### src/rtl/mem_port_arbiter_pkg.sv
// Shared memory-port constants: memory function codes and access-size codes
// used by the core/HTIF request ports and the scratchpad.
package mem_port_arbiter_pkg;

  typedef enum logic {
    M_XRD = 1'b0,
    M_XWR = 1'b1
  } mem_fcn_t;

  typedef enum logic [2:0] {
    MT_X  = 3'd0,
    MT_B  = 3'd1,
    MT_H  = 3'd2,
    MT_W  = 3'd3,
    MT_D  = 3'd4,
    MT_BU = 3'd5,
    MT_HU = 3'd6,
    MT_WU = 3'd7
  } mem_typ_t;

endpackage

### src/rtl/mem_port_arbiter_rr.sv
// rr_arbiter: round-robin pick among N requesters.
//  clk, rst : clock, async active-high reset (clears the pointer)
//  req      : request vector
//  grant    : one-hot winner, zero if no request
//  idx      : encoded winner index (0 when no request)
//  any      : at least one request (a transfer happens this cycle)
// The winner is the first requesting index at or after ptr, wrapping; ptr
// advances to winner+1 on every transfer and holds when idle.
module rr_arbiter #(
  parameter int unsigned N = 3
) (
  input  logic                 clk,
  input  logic                 rst,
  input  logic [N-1:0]         req,
  output logic [N-1:0]         grant,
  output logic [$clog2(N)-1:0] idx,
  output logic                 any
);

  logic [$clog2(N)-1:0] ptr;
  int unsigned          cand;

  always_comb begin
    grant = '0;
    idx   = '0;
    any   = 1'b0;
    cand  = 0;
    for (int unsigned k = 0; k < N; k++) begin
      cand = (32'(ptr) + k) % N;
      if (!any && req[cand]) begin
        any = 1'b1;
        idx = ($clog2(N))'(cand);
      end
    end
    if (any) grant[idx] = 1'b1;
  end

  always_ff @(posedge clk or posedge rst) begin
    if (rst) begin
      ptr <= '0;
    end else if (any) begin
      ptr <= (32'(idx) == N - 1) ? '0 : idx + 1'b1;
    end
  end

endmodule

### src/rtl/mem_port_arbiter.sv
// mem_port_arbiter: shares one scratchpad port among NR requesters
// (0=imem, 1=dmem, 2=HTIF) with round-robin grant, one transfer per cycle.
// Read responses are steered back to the issuer through a LAT-deep grant-ID
// pipeline.
//  clk, rst       : clock, async active-high reset
//  rq_valid/ready : per-requester handshake (ready is one-hot winner)
//  rq_addr/fcn/typ/data : packed per-requester request fields
//  rs_valid       : one-hot read response valid; rs_data shared
//  mem_req_*      : muxed request to memory; mem_resp_data read data
//  busy           : any read in flight
module mem_port_arbiter
  import mem_port_arbiter_pkg::*;
#(
  parameter int unsigned NR  = 3,
  parameter int unsigned AW  = 32,
  parameter int unsigned DW  = 32,
  parameter int unsigned LAT = 1
) (
  input  logic             clk,
  input  logic             rst,
  input  logic [NR-1:0]    rq_valid,
  output logic [NR-1:0]    rq_ready,
  input  logic [NR*AW-1:0] rq_addr,
  input  logic [NR-1:0]    rq_fcn,
  input  logic [NR*3-1:0]  rq_typ,
  input  logic [NR*DW-1:0] rq_data,
  output logic [NR-1:0]    rs_valid,
  output logic [DW-1:0]    rs_data,
  output logic             mem_req_valid,
  output logic [AW-1:0]    mem_req_addr,
  output logic             mem_req_fcn,
  output logic [2:0]       mem_req_typ,
  output logic [DW-1:0]    mem_req_data,
  input  logic [DW-1:0]    mem_resp_data,
  output logic             busy
);

  localparam int unsigned IW = $clog2(NR);

  typedef struct packed {
    logic          v;
    logic [IW-1:0] id;
  } inflight_t;

  logic [NR-1:0] grant;
  logic [IW-1:0] win;
  logic          any;
  logic          is_read;
  inflight_t     pipe [LAT];

  rr_arbiter #(.N(NR)) u_rr (
    .clk   (clk),
    .rst   (rst),
    .req   (rq_valid),
    .grant (grant),
    .idx   (win),
    .any   (any)
  );

  // Handshake is masked while reset is held so nothing is accepted then.
  assign rq_ready      = rst ? '0 : grant;
  assign mem_req_valid = any & ~rst;

  always_comb begin
    mem_req_addr = rq_addr[win*AW +: AW];
    mem_req_fcn  = rq_fcn[win];
    mem_req_typ  = rq_typ[win*3 +: 3];
    mem_req_data = rq_data[win*DW +: DW];
  end

  assign is_read = mem_req_valid && (mem_req_fcn == M_XRD);

  always_ff @(posedge clk or posedge rst) begin
    if (rst) begin
      for (int unsigned i = 0; i < LAT; i++) pipe[i] <= '0;
    end else begin
      pipe[0] <= '{v: is_read, id: win};
      for (int unsigned i = 1; i < LAT; i++) pipe[i] <= pipe[i-1];
    end
  end

  always_comb begin
    rs_valid = '0;
    if (pipe[LAT-1].v) rs_valid[pipe[LAT-1].id] = 1'b1;
    rs_data = mem_resp_data;
  end

  always_comb begin
    busy = 1'b0;
    for (int unsigned i = 0; i < LAT; i++) busy = busy | pipe[i].v;
  end

endmodule
### config.mk
export PLATFORM = asap7
export DESIGN_NAME = mem_port_arbiter
export DESIGN_NICKNAME = d
export VERILOG_FILES = /design/src/rtl/mem_port_arbiter_pkg.sv /design/src/rtl/mem_port_arbiter_rr.sv /design/src/rtl/mem_port_arbiter.sv
export SDC_FILE = /design/constraint.sdc
export NUM_CORES = 1
export LEC_CHECK = 0
export ABC_AREA = 1
export ABC_CLOCK_PERIOD_IN_PS = 380
export BUFFER_PORTS_ARGS = -buffer_cell BUFx2_ASAP7_75t_R
export CORE_MARGIN = 1
export CORE_UTILIZATION = 40
export CORNER = BC
export DETAILED_ROUTE_END_ITERATION = 10
export PLACE_DENSITY = 0.95
export SKIP_LAST_GASP = 1
export SLEW_MARGIN = 25
export SYNTH_ARGS = -nofsm -noshare
export SYNTH_HDL_FRONTEND = slang
export SYNTH_SLANG_ARGS = --single-unit
### constraint.sdc
# times in ps, capacitances in fF
create_clock -name clk -period 380 [get_ports clk]
set_input_delay 76 -clock clk [delete_from_list [all_inputs] [get_ports clk]]
set_output_delay 76 -clock clk [all_outputs]
set_load 0.5 [all_outputs]
==> flow_summary.yaml, run 1 <==
critical_path:
  path_buf_inv: 5
  critPathMostFrequentCell: "NAND2x1"
  cp_top_family: "buffers and inverters"
  cp_cell_sequence: "BUFx6f, XOR2x1, INVx1, NAND2x1, NAND2x1, NAND3x1, NAND3x2, INVx3, BUFx6f, NAND2x1, AOI22x1, BUFx2"
  worstPathArrival_ps: 286
  cp_max_fo: 25
  crit_required_ps: 304
  cp-start-kind: "flip-flop"
  crit_slowest_cell: "DFFASRHQNx1"
  worstSetupEndpointType: "output port"
  criticalPathCategory: "reg2out"
  cpPeakStageDelay_ps: 41
die:
  die_w_um: 11.8
  io_pins: 349
  row_count: 36
  die_h_um: 11.8
  die_area_um2: 139
  design.core.area_um2: 95.0
  start_util_pct: 40.4
drt:
  wl_m3_um: 571
  remaining_drc_errors: 0
  wl_m4_um: 238
  final_antenna_net_count: 0
  num_vias: 4493
  wl_m2_um: 397
  wl_per_cell_um: 1.92
  drt-initial-drc-count: 54
  viasPerCell: 6.32
  wl_um: 1370
  dr.pass1.iters: 4
grt:
  grt_pass1_wl_um: 2080
  track_usage_pct: 11.4
  grt_pass1_vias: 4552
  grt_max_degree: 72
  grt-ovfl-total: 0
sta:
  finalCriticalPeriod_ps: 362
  finalHoldViolCount: 0
  max_freq_mhz: 2770
  worst_slew_pin_slew_ps: 87.6
  post-route-period-util_pct: 95.2
  holdWs_ps: 52.6
  skew_ps: 1.19
  setup_viol: 0
  setup-tns-final_ps: 0
  rsz0062_at_grt: "no"
  drv_slew: 0
  slew_headroom_pct: 72.6
power_and_ir_drop:
  power.density_mw_per_mm2: 24400
  vdd_drop_max_v: 0.0108
  leakage_uw: 0.0328
final_layout:
  area_delta_synth_final_pct: 53.7
  layout_common_cells: "BUFx2, INVx1, NAND2x1, AOI21x1, AOI22x1"
  final_area_um2: 59.0
  diodes: 0
  layout-drive-gt1-share_pct: 49.6
  fin_nets: 881
  layout_commonest_cell: "BUFx2"
clock_tree:
  clk_pin_slew_ps: 9
  cts_htree_levels: 1
  clockRootBuffer: "BUFx2"
  cts_tree: "done"
  clock-sinks: 5
  cts_max_path_buffers: 2
  clock_latency_ps: 26
  cts_buffers: 3
  ctsHoldBuffers: 0
placed_design:
  portBuffers: 284
  place_congestion: 0.589
  dpl_cell_area_um2: 58.5
  dp_hpwl_um: 1210
synth:
  async_reset_ff_share_pct: 100
  synth_cell_types: 23
  synth_area_leaders: "AOI22x1, AOI21x1, NAND2x1"
  ys_seq_area_share_pct: 4.93
  synth-seq-cells: 5
  synth_top_cell_area_share_pct: 25.4
  syn-cell-area_um2: 38.4
  yosysWarnings: 1
  postSynthAreaPerCell_um2: 0.0985
  synth_area_leader_cell: "AOI22x1"
  yosys_most_used_dff: "DFFASRHQNx1"
  syn_inst: 390
status:
  status: "completed"
flow_run:
  cap_violations: 0
hold_path:
  hp-class: "reg2reg"
-- cell usage after synthesis, types with 2 or more instances --
library cell and instances:
BUFx2 44, NAND3x1 3, BUFx3 11, OR5x1 2, NAND2x1 75, INVx1 79, AND2x2 3, INVx3 2
AND3x1 5, BUFx4f 6, AOI21x1 71, AOI22x1 67, BUFx6f 2, DFFASRHQNx1 5, NOR2x1 7
-- metrics by stage --
stage / instances / utilization (%) / setup WS, ps / power (µW)
6_report: 711 / 62.1 / 18.4 / 1440
5_1_grt: 711 / 62.1 / 9.82 / 1510
4_1_cts: 709 / 61.8 / 8.72 / 1430
3_5_place_dp: 705 / 61.5 / 28.2 / 1410
3_3_place_gp: 705 / 61.5 / 33.9 / 1380
2_1_floorplan: 394 / - / 85.9 / 1010
-- registers in the layout, indices dropped and copies added, names as in the netlist --
signal,count
busy,1
u_rr.ptr,2
pipe,2
-- worst reg2reg max path: cells and delay by family, from the launching register on --
kind,cells,stage delay [ps]
compound gates,2,46
buf+inv,3,56
flops,1,41
simple gates,6,88
-- power breakdown --
| group | total [µW] | switching, µW | internal, µW | leakage, µW |
|---|---|---|---|---|
| clock network | 21.8 | 8.05 | 13.8 | 0.000174 |
| registers | 38.9 | 5.62 | 33.3 | 0.000563 |
| logic | 1380 | 773 | 606 | 0.0321 |
-- layout make-up --
type                            count  area, µm²
Tap cell                           72       2.10
Clock buffer                        4      0.292
Timing Repair Buffer              304       23.2
Inverter                           82       3.66
Multi-Input combinational cell    239       27.7
Tie cell                            5      0.219
Sequential cell                     5       1.90
Fill cell                         436       36.0
-- path summary, 6_finish.rpt --
check	start	to	slack (ps)	cells past startpoint
setup / recovery	u_rr.ptr[1]	mem_req_data[14]	18	12
min in group asynchronous	rst	u_rr.ptr[0]	58	2
setup reg to reg	u_rr.ptr[0]	busy	134	11
hold / removal	u_rr.ptr[1]	u_rr.ptr[1]	53	2
hold reg to reg	u_rr.ptr[1]	u_rr.ptr[1]	53	2
max in group asynchronous	rst	pipe[0]	310	2
-- layer usage --
layer	global-route usage, %	share of wire (%)
M4	6.28	17
M2	21.9	29
M7	0	0
M6	0.368	0.22
M3	21.5	42
M5	6.14	11
-- timing repair --
item	in CTS	in global routing
gates resized for setup	0	0
endpoints found under the setup margin	0	26
setup buffers	0	2
-- kinds of logic after synthesis --
| group | after synthesis | synth area share [%] |
|---|---|---|
| xor gates and xnor gates | 1 | 0.455 |
| AOI/OAI and AO/OA | 142 | 48.4 |
| and+or+nand+nor | 96 | 23.1 |
| other | 1 | 0.114 |
| buffers and inverters | 145 | 23.0 |
| DFF | 5 | 4.93 |
Note: power is estimated with default switching activity, not from simulation.
==> run 2: changes to the inputs <==
Settings changed: PLACE_DENSITY 0.95 to 0.87.
==> run 2 against run 1 <==
Net effect:
- clock skew increased by 0.21 ps
- global-route usage increased by 0.10 points
- combinational power about the same
- count of clock-buffer cells in the layout unchanged
- core utilization increased by 0.69 points
- non-clock buffer count increased by 3
- total power increased by 2.7%
- design area increased by 1.1%
- wire length increased by 0.51%
- die area unchanged
- fmax decreased by 3.2%
- setup slack got worse by 12 ps
- critical endpoint is now mem_req_data[11]
- largest cell class unchanged
==> flow_summary.yaml, run 2 (same netlist as run 1, synthesis figures left out) <==
drt:
  drt-initial-drc-count: 38
  wl_m3_um: 593
  remaining_drc_errors: 0
  dr.pass1.iters: 2
  wl_um: 1380
  wl_m2_um: 377
  wl_m4_um: 238
  wl_per_cell_um: 1.93
  final_antenna_net_count: 0
  viasPerCell: 6.33
  num_vias: 4520
clock_tree:
  cts_tree: "done"
  cts_htree_levels: 1
  cts_max_path_buffers: 2
  clk_pin_slew_ps: 10
  ctsHoldBuffers: 0
  clock-sinks: 5
  clock_latency_ps: 27
  clockRootBuffer: "BUFx2"
  ctsResizeCount: 0
  cts_buffers: 3
critical_path:
  criticalPathCategory: "reg2out"
  cp_top_family: "flip-flops"
  worstSetupEndpointType: "output port"
  crit_required_ps: 304
  startpoint: "u_rr.ptr[1]"
  worstPathArrival_ps: 298
  cp_cell_sequence: "XOR2x1, INVx1, NAND2x1, NAND2x1, NAND3x1, NAND3x2, BUFx24, AOI21x1, AOI22x1, BUFx2"
  path_buf_inv: 3
  cp_max_fo: 71
  r2r-start: "u_rr.ptr[1]"
  critPathMostFrequentCell: "NAND2x1"
  cp-start-kind: "flip-flop"
  cpPeakStageDelay_ps: 64
  crit_slowest_cell: "DFFASRHQNx1"
grt:
  grt_max_degree: 72
  track_usage_pct: 11.5
  grt_pass1_wl_um: 2100
  grt_pass1_vias: 4569
  grt-ovfl-total: 0
placed_design:
  dp_hpwl_um: 1220
  place_ws_ps: 30.8
  portBuffers: 284
  place_congestion: 0.595
sta:
  skew_ps: 1.40
  setup-tns-final_ps: 0
  drv_slew: 0
  finalCriticalPeriod_ps: 374
  finalHoldViolCount: 0
  max_freq_mhz: 2680
  post-route-period-util_pct: 98.3
  setup_viol: 0
  rsz0062_at_grt: "no"
  worst_slew_pin_slew_ps: 116
  worst_slack_ps: 6.30
  slew_headroom_pct: 63.8
die:
  io_pins: 349
  die_area_um2: 139
  start_util_pct: 40.4
  row_count: 36
  die_h_um: 11.8
  die_w_um: 11.8
  design.core.area_um2: 95.0
status:
  status: "completed"
final_layout:
  area_delta_synth_final_pct: 55.4
  fin_nets: 884
  layout_common_cells: "BUFx2, INVx1, NAND2x1, AOI21x1, AOI22x1"
  layout_commonest_cell: "BUFx2"
  layout-drive-gt1-share_pct: 49.8
  diodes: 0
flow_run:
  cap_violations: 0
power_and_ir_drop:
  leakage_uw: 0.0335
  vdd_drop_max_v: 0.0119
  power.switching_uw: 791
  intPower_uw: 688
  power_frac_clock_pct: 2.5
  pwr-share-comb_pct: 94.5
  power.density_mw_per_mm2: 24800
  switching_share_pct: 53.5
  seqPwrFrac_pct: 2.9
hold_path:
  hp-class: "in2async"
-- run 2: repair_timing --
| item | CTS | global route |
|---|---|---|
| setup buffers | 0 | 4 |
| hold endpoints to repair | 0 | 0 |
| endpoints found under the setup margin | 0 | 15 |
-- run 2: metal layers --
metal	global-route usage (%)	part of all wire, %
M6	0.322	0.22
M4	5.73	17
M3	22.5	43
M2	21.7	27
M5	6.33	12
M7	0	0
-- run 2: area by class of cell --
cell class                 instances  area, µm²
fill                             473       35.3
multi-input combinational        239       27.7
timing repair buffer             307       23.6
inverter                          82       3.66
tap                               72       2.10
sequential                         5       1.90
clock buffer                       4      0.452
tie                                5      0.219
-- run 2: power by group through the flow --
| stage | registers, µW | logic [µW] | clock network (µW) |
|---|---|---|---|
| after floorplan | 37.9 | 974 | 0 |
| after global placement | 48.9 | 1360 | 0 |
| after detailed placement | 49.2 | 1380 | 0 |
| after CTS | 48.8 | 1380 | 37.3 |
| after global routing | 43.9 | 1460 | 38.2 |
| final | 43.2 | 1400 | 37.4 |
-- run 2: final timing paths --
kind                               endpoint  slack [ps]  depth (start not counted)
hold reg to reg                 u_rr.ptr[1]          60                          1
hold / removal                         busy          56                          2
min in group clk                u_rr.ptr[1]          60                          1
setup / recovery           mem_req_data[11]           6                         10
setup reg to reg                       busy         117                         10
max in group asynchronous           pipe[1]         312                          2
-- run 2: through the flow --
step	hold slack [ps]	power [µW]	instances	cell area, µm²	utilization [%]
after floorplan	51.3	1010	394	38.6	-
after global placement	58.3	1410	706	58.8	61.9
after detailed placement	59.8	1430	706	58.8	61.9
after CTS	56.2	1470	710	59.3	62.4
after global routing	57.8	1550	714	59.7	62.8
final	55.9	1480	714	59.7	62.8
-- run 2: worst register-to-register path, stage delays in order (launching register included) --
cell and delay (ps):
DFFASRHQNx1 64, XOR2x1 27, INVx1 15, NAND2x1 12, NAND2x1 9, NAND3x1 16
NAND3x2 14, BUFx24 28, AOI21x1 44, NAND2x1 11, AOI21x1 10
==> run 3: changes to the inputs <==
Settings changed: ABC_CLOCK_PERIOD_IN_PS 380 to 390, CORE_UTILIZATION 40 to 37, PLACE_DENSITY 0.87 to 0.81.
Clock period 380 ps to 390 ps, I/O delays scaled along.
==> run 3 against run 2 <==
Net effect:
- the run now ends with setup timing unresolved
- critical path depth stayed put
- sequential power rose by 10%
- count of clock-buffer cells in the layout is the same
- total power fell by 4.9%
- cell count decreased by 1.4%
- flip-flop and latch count is the same
- largest cell class unchanged
- largest power group unchanged
==> flow_summary.yaml, run 3 (same netlist as run 1, synthesis figures left out) <==
grt:
  grt_max_degree: 72
  grt-ovfl-total: 0
  grt_pass1_wl_um: 2090
  grt_pass1_vias: 4548
  track_usage_pct: 10.6
flow_run:
  cap_violations: 0
final_layout:
  fillers: 498
  layout_commonest_cell: "BUFx2"
  ff_latch_area_um2: 1.90
  diodes: 0
  fin_nets: 872
  layout-drive-gt1-share_pct: 48.9
  multi_input_area_um2: 27.7
  area_delta_synth_final_pct: 52.7
  layout_common_cells: "BUFx2, INVx1, NAND2x1, AOI21x1, AOI22x1"
die:
  design.core.area_um2: 101
  start_util_pct: 37.9
  row_count: 37
  io_pins: 349
  die_w_um: 12.2
  die_h_um: 12.2
  die_area_um2: 149
critical_path:
  worstPathArrival_ps: 350
  cp_cell_sequence: "INVx3, NAND3x1, NAND2x1, NOR2x1, NAND3x1, NAND3x2, BUFx24, AOI21x1, AOI22x1, BUFx2"
  cpPeakStageDelay_ps: 63
  critPathMostFrequentCell: "NAND3x1"
  worstSetupEndpointType: "output port"
  crit_slowest_cell: "DFFASRHQNx1"
  cp-start-kind: "flip-flop"
  criticalPathCategory: "reg2out"
  startpoint: "u_rr.ptr[0]"
  crit_required_ps: 312
  cp_max_fo: 71
  r2r-start: "u_rr.ptr[0]"
clock_tree:
  cts_max_path_buffers: 2
  cts_buffers: 3
  cts_tree: "done"
  post-cts-setup-buffers: 0
  ctsResizeCount: 0
  cts_htree_levels: 1
  clockRootBuffer: "BUFx2"
  clock-sinks: 5
  clock_latency_ps: 26
  ctsHoldBuffers: 0
  clk_pin_slew_ps: 9
drt:
  dr.pass1.iters: 2
  drt-initial-drc-count: 50
  num_vias: 4351
  wl_m3_um: 550
  viasPerCell: 6.18
  remaining_drc_errors: 0
  final_antenna_net_count: 0
  wl_m4_um: 209
  wl_m2_um: 394
  wl_per_cell_um: 1.90
  wl_um: 1340
power_and_ir_drop:
  pwr-share-comb_pct: 95.1
  vdd_drop_max_v: 0.0107
  power.density_mw_per_mm2: 24000
  power.switching_uw: 756
  total_power_uw: 1410
  seqPwrFrac_pct: 3.4
  power_frac_clock_pct: 1.5
  intPower_uw: 649
  switching_share_pct: 53.8
  leakage_uw: 0.0326
hold_path:
  holdCritStartpoint: "u_rr.ptr[1]"
  hp-class: "reg2reg"
sta:
  finalCriticalPeriod_ps: 428
  drv_slew: 0
  worst_slew_pin_slew_ps: 245
  finalHoldViolCount: 0
  post-route-period-util_pct: 110
  setup_viol: 48
  rsz0062_at_grt: "no"
  skew_ps: 0.953
  worst_slack_ps: -38.4
  slew_headroom_pct: 23.5
  setup-tns-final_ps: -1188
  max_freq_mhz: 2330
status:
  failed_checks: "setup timing"
  status: "complete, but fails checks"
placed_design:
  portBuffers: 284
  place_ws_ps: 39.6
  place_congestion: 0.570
  dp_hpwl_um: 1180
[run 3: changes by cell type in the layout (fill, tap and decap cells not counted)]
cell / change
BUFx3: -9
BUFx2: +1
BUFx24: +1
BUFx6f: -4
BUFx12: -1
[run 3: layout make-up]
class / count / share of cell area (%)
Tie cell: 5 / 0.373
Clock buffer: 4 / 0.497
Timing Repair Buffer: 295 / 38.7
Tap cell: 74 / 3.68
Sequential cell: 5 / 3.23
Inverter: 82 / 6.24
Multi-Input combinational cell: 239 / 47.3
[run 3: routing by layer]
metal  global-route usage, %  up-vias  part of all wire [%]
M7                         0        -                     0
M3                      19.0      376                    41
M4                      5.43      199                    16
M2                      20.3     2044                    29
M1                         -     1722                     -
M6                     0.338        0                  0.37
M5                      7.57       10                    13
[run 3: through the flow]
stage | area, µm² | hold slack (ps) | utilization, % | std cells
after floorplan | 38.6 | 51.3 | - | 394
after global placement | 58.4 | 58.6 | 57.5 | 700
after detailed placement | 58.4 | 59.3 | 57.5 | 700
after CTS | 58.7 | 59.6 | 57.8 | 704
after global routing | 58.7 | 60.6 | 57.8 | 704
final | 58.7 | 59.7 | 57.8 | 704
[run 3: worst paths after layout]
path,to,slack [ps],depth (start not counted)
hold / removal,u_rr.ptr[1],60,1
setup / recovery,mem_req_addr[8],-38,10
max in group asynchronous,u_rr.ptr[1],319,2
hold reg to reg,u_rr.ptr[1],60,1
min in group asynchronous,pipe[1],60,2
setup reg to reg,busy,142,10
[run 3: critical path, delay by kind of cell, from the launching register on]
kind                   cells  cell delay (ps)
AOI/OAI and AO/OA          2               44
DFF                        1               63
and+or+nand+nor            5               81
buffers and inverters      3               57
[run 3: power by group through the flow]
| stage | Sequential [µW] | Combinational, µW | Clock [µW] |
|---|---|---|---|
| 6_report | 47.7 | 1340 | 21.3 |
| 2_1_floorplan | 36.9 | 949 | 0 |
| 3_3_place_gp | 47.7 | 1310 | 0 |
| 3_5_place_dp | 48.1 | 1330 | 0 |
| 4_1_cts | 47.8 | 1330 | 21.5 |
| 5_1_grt | 48.9 | 1390 | 22.6 |
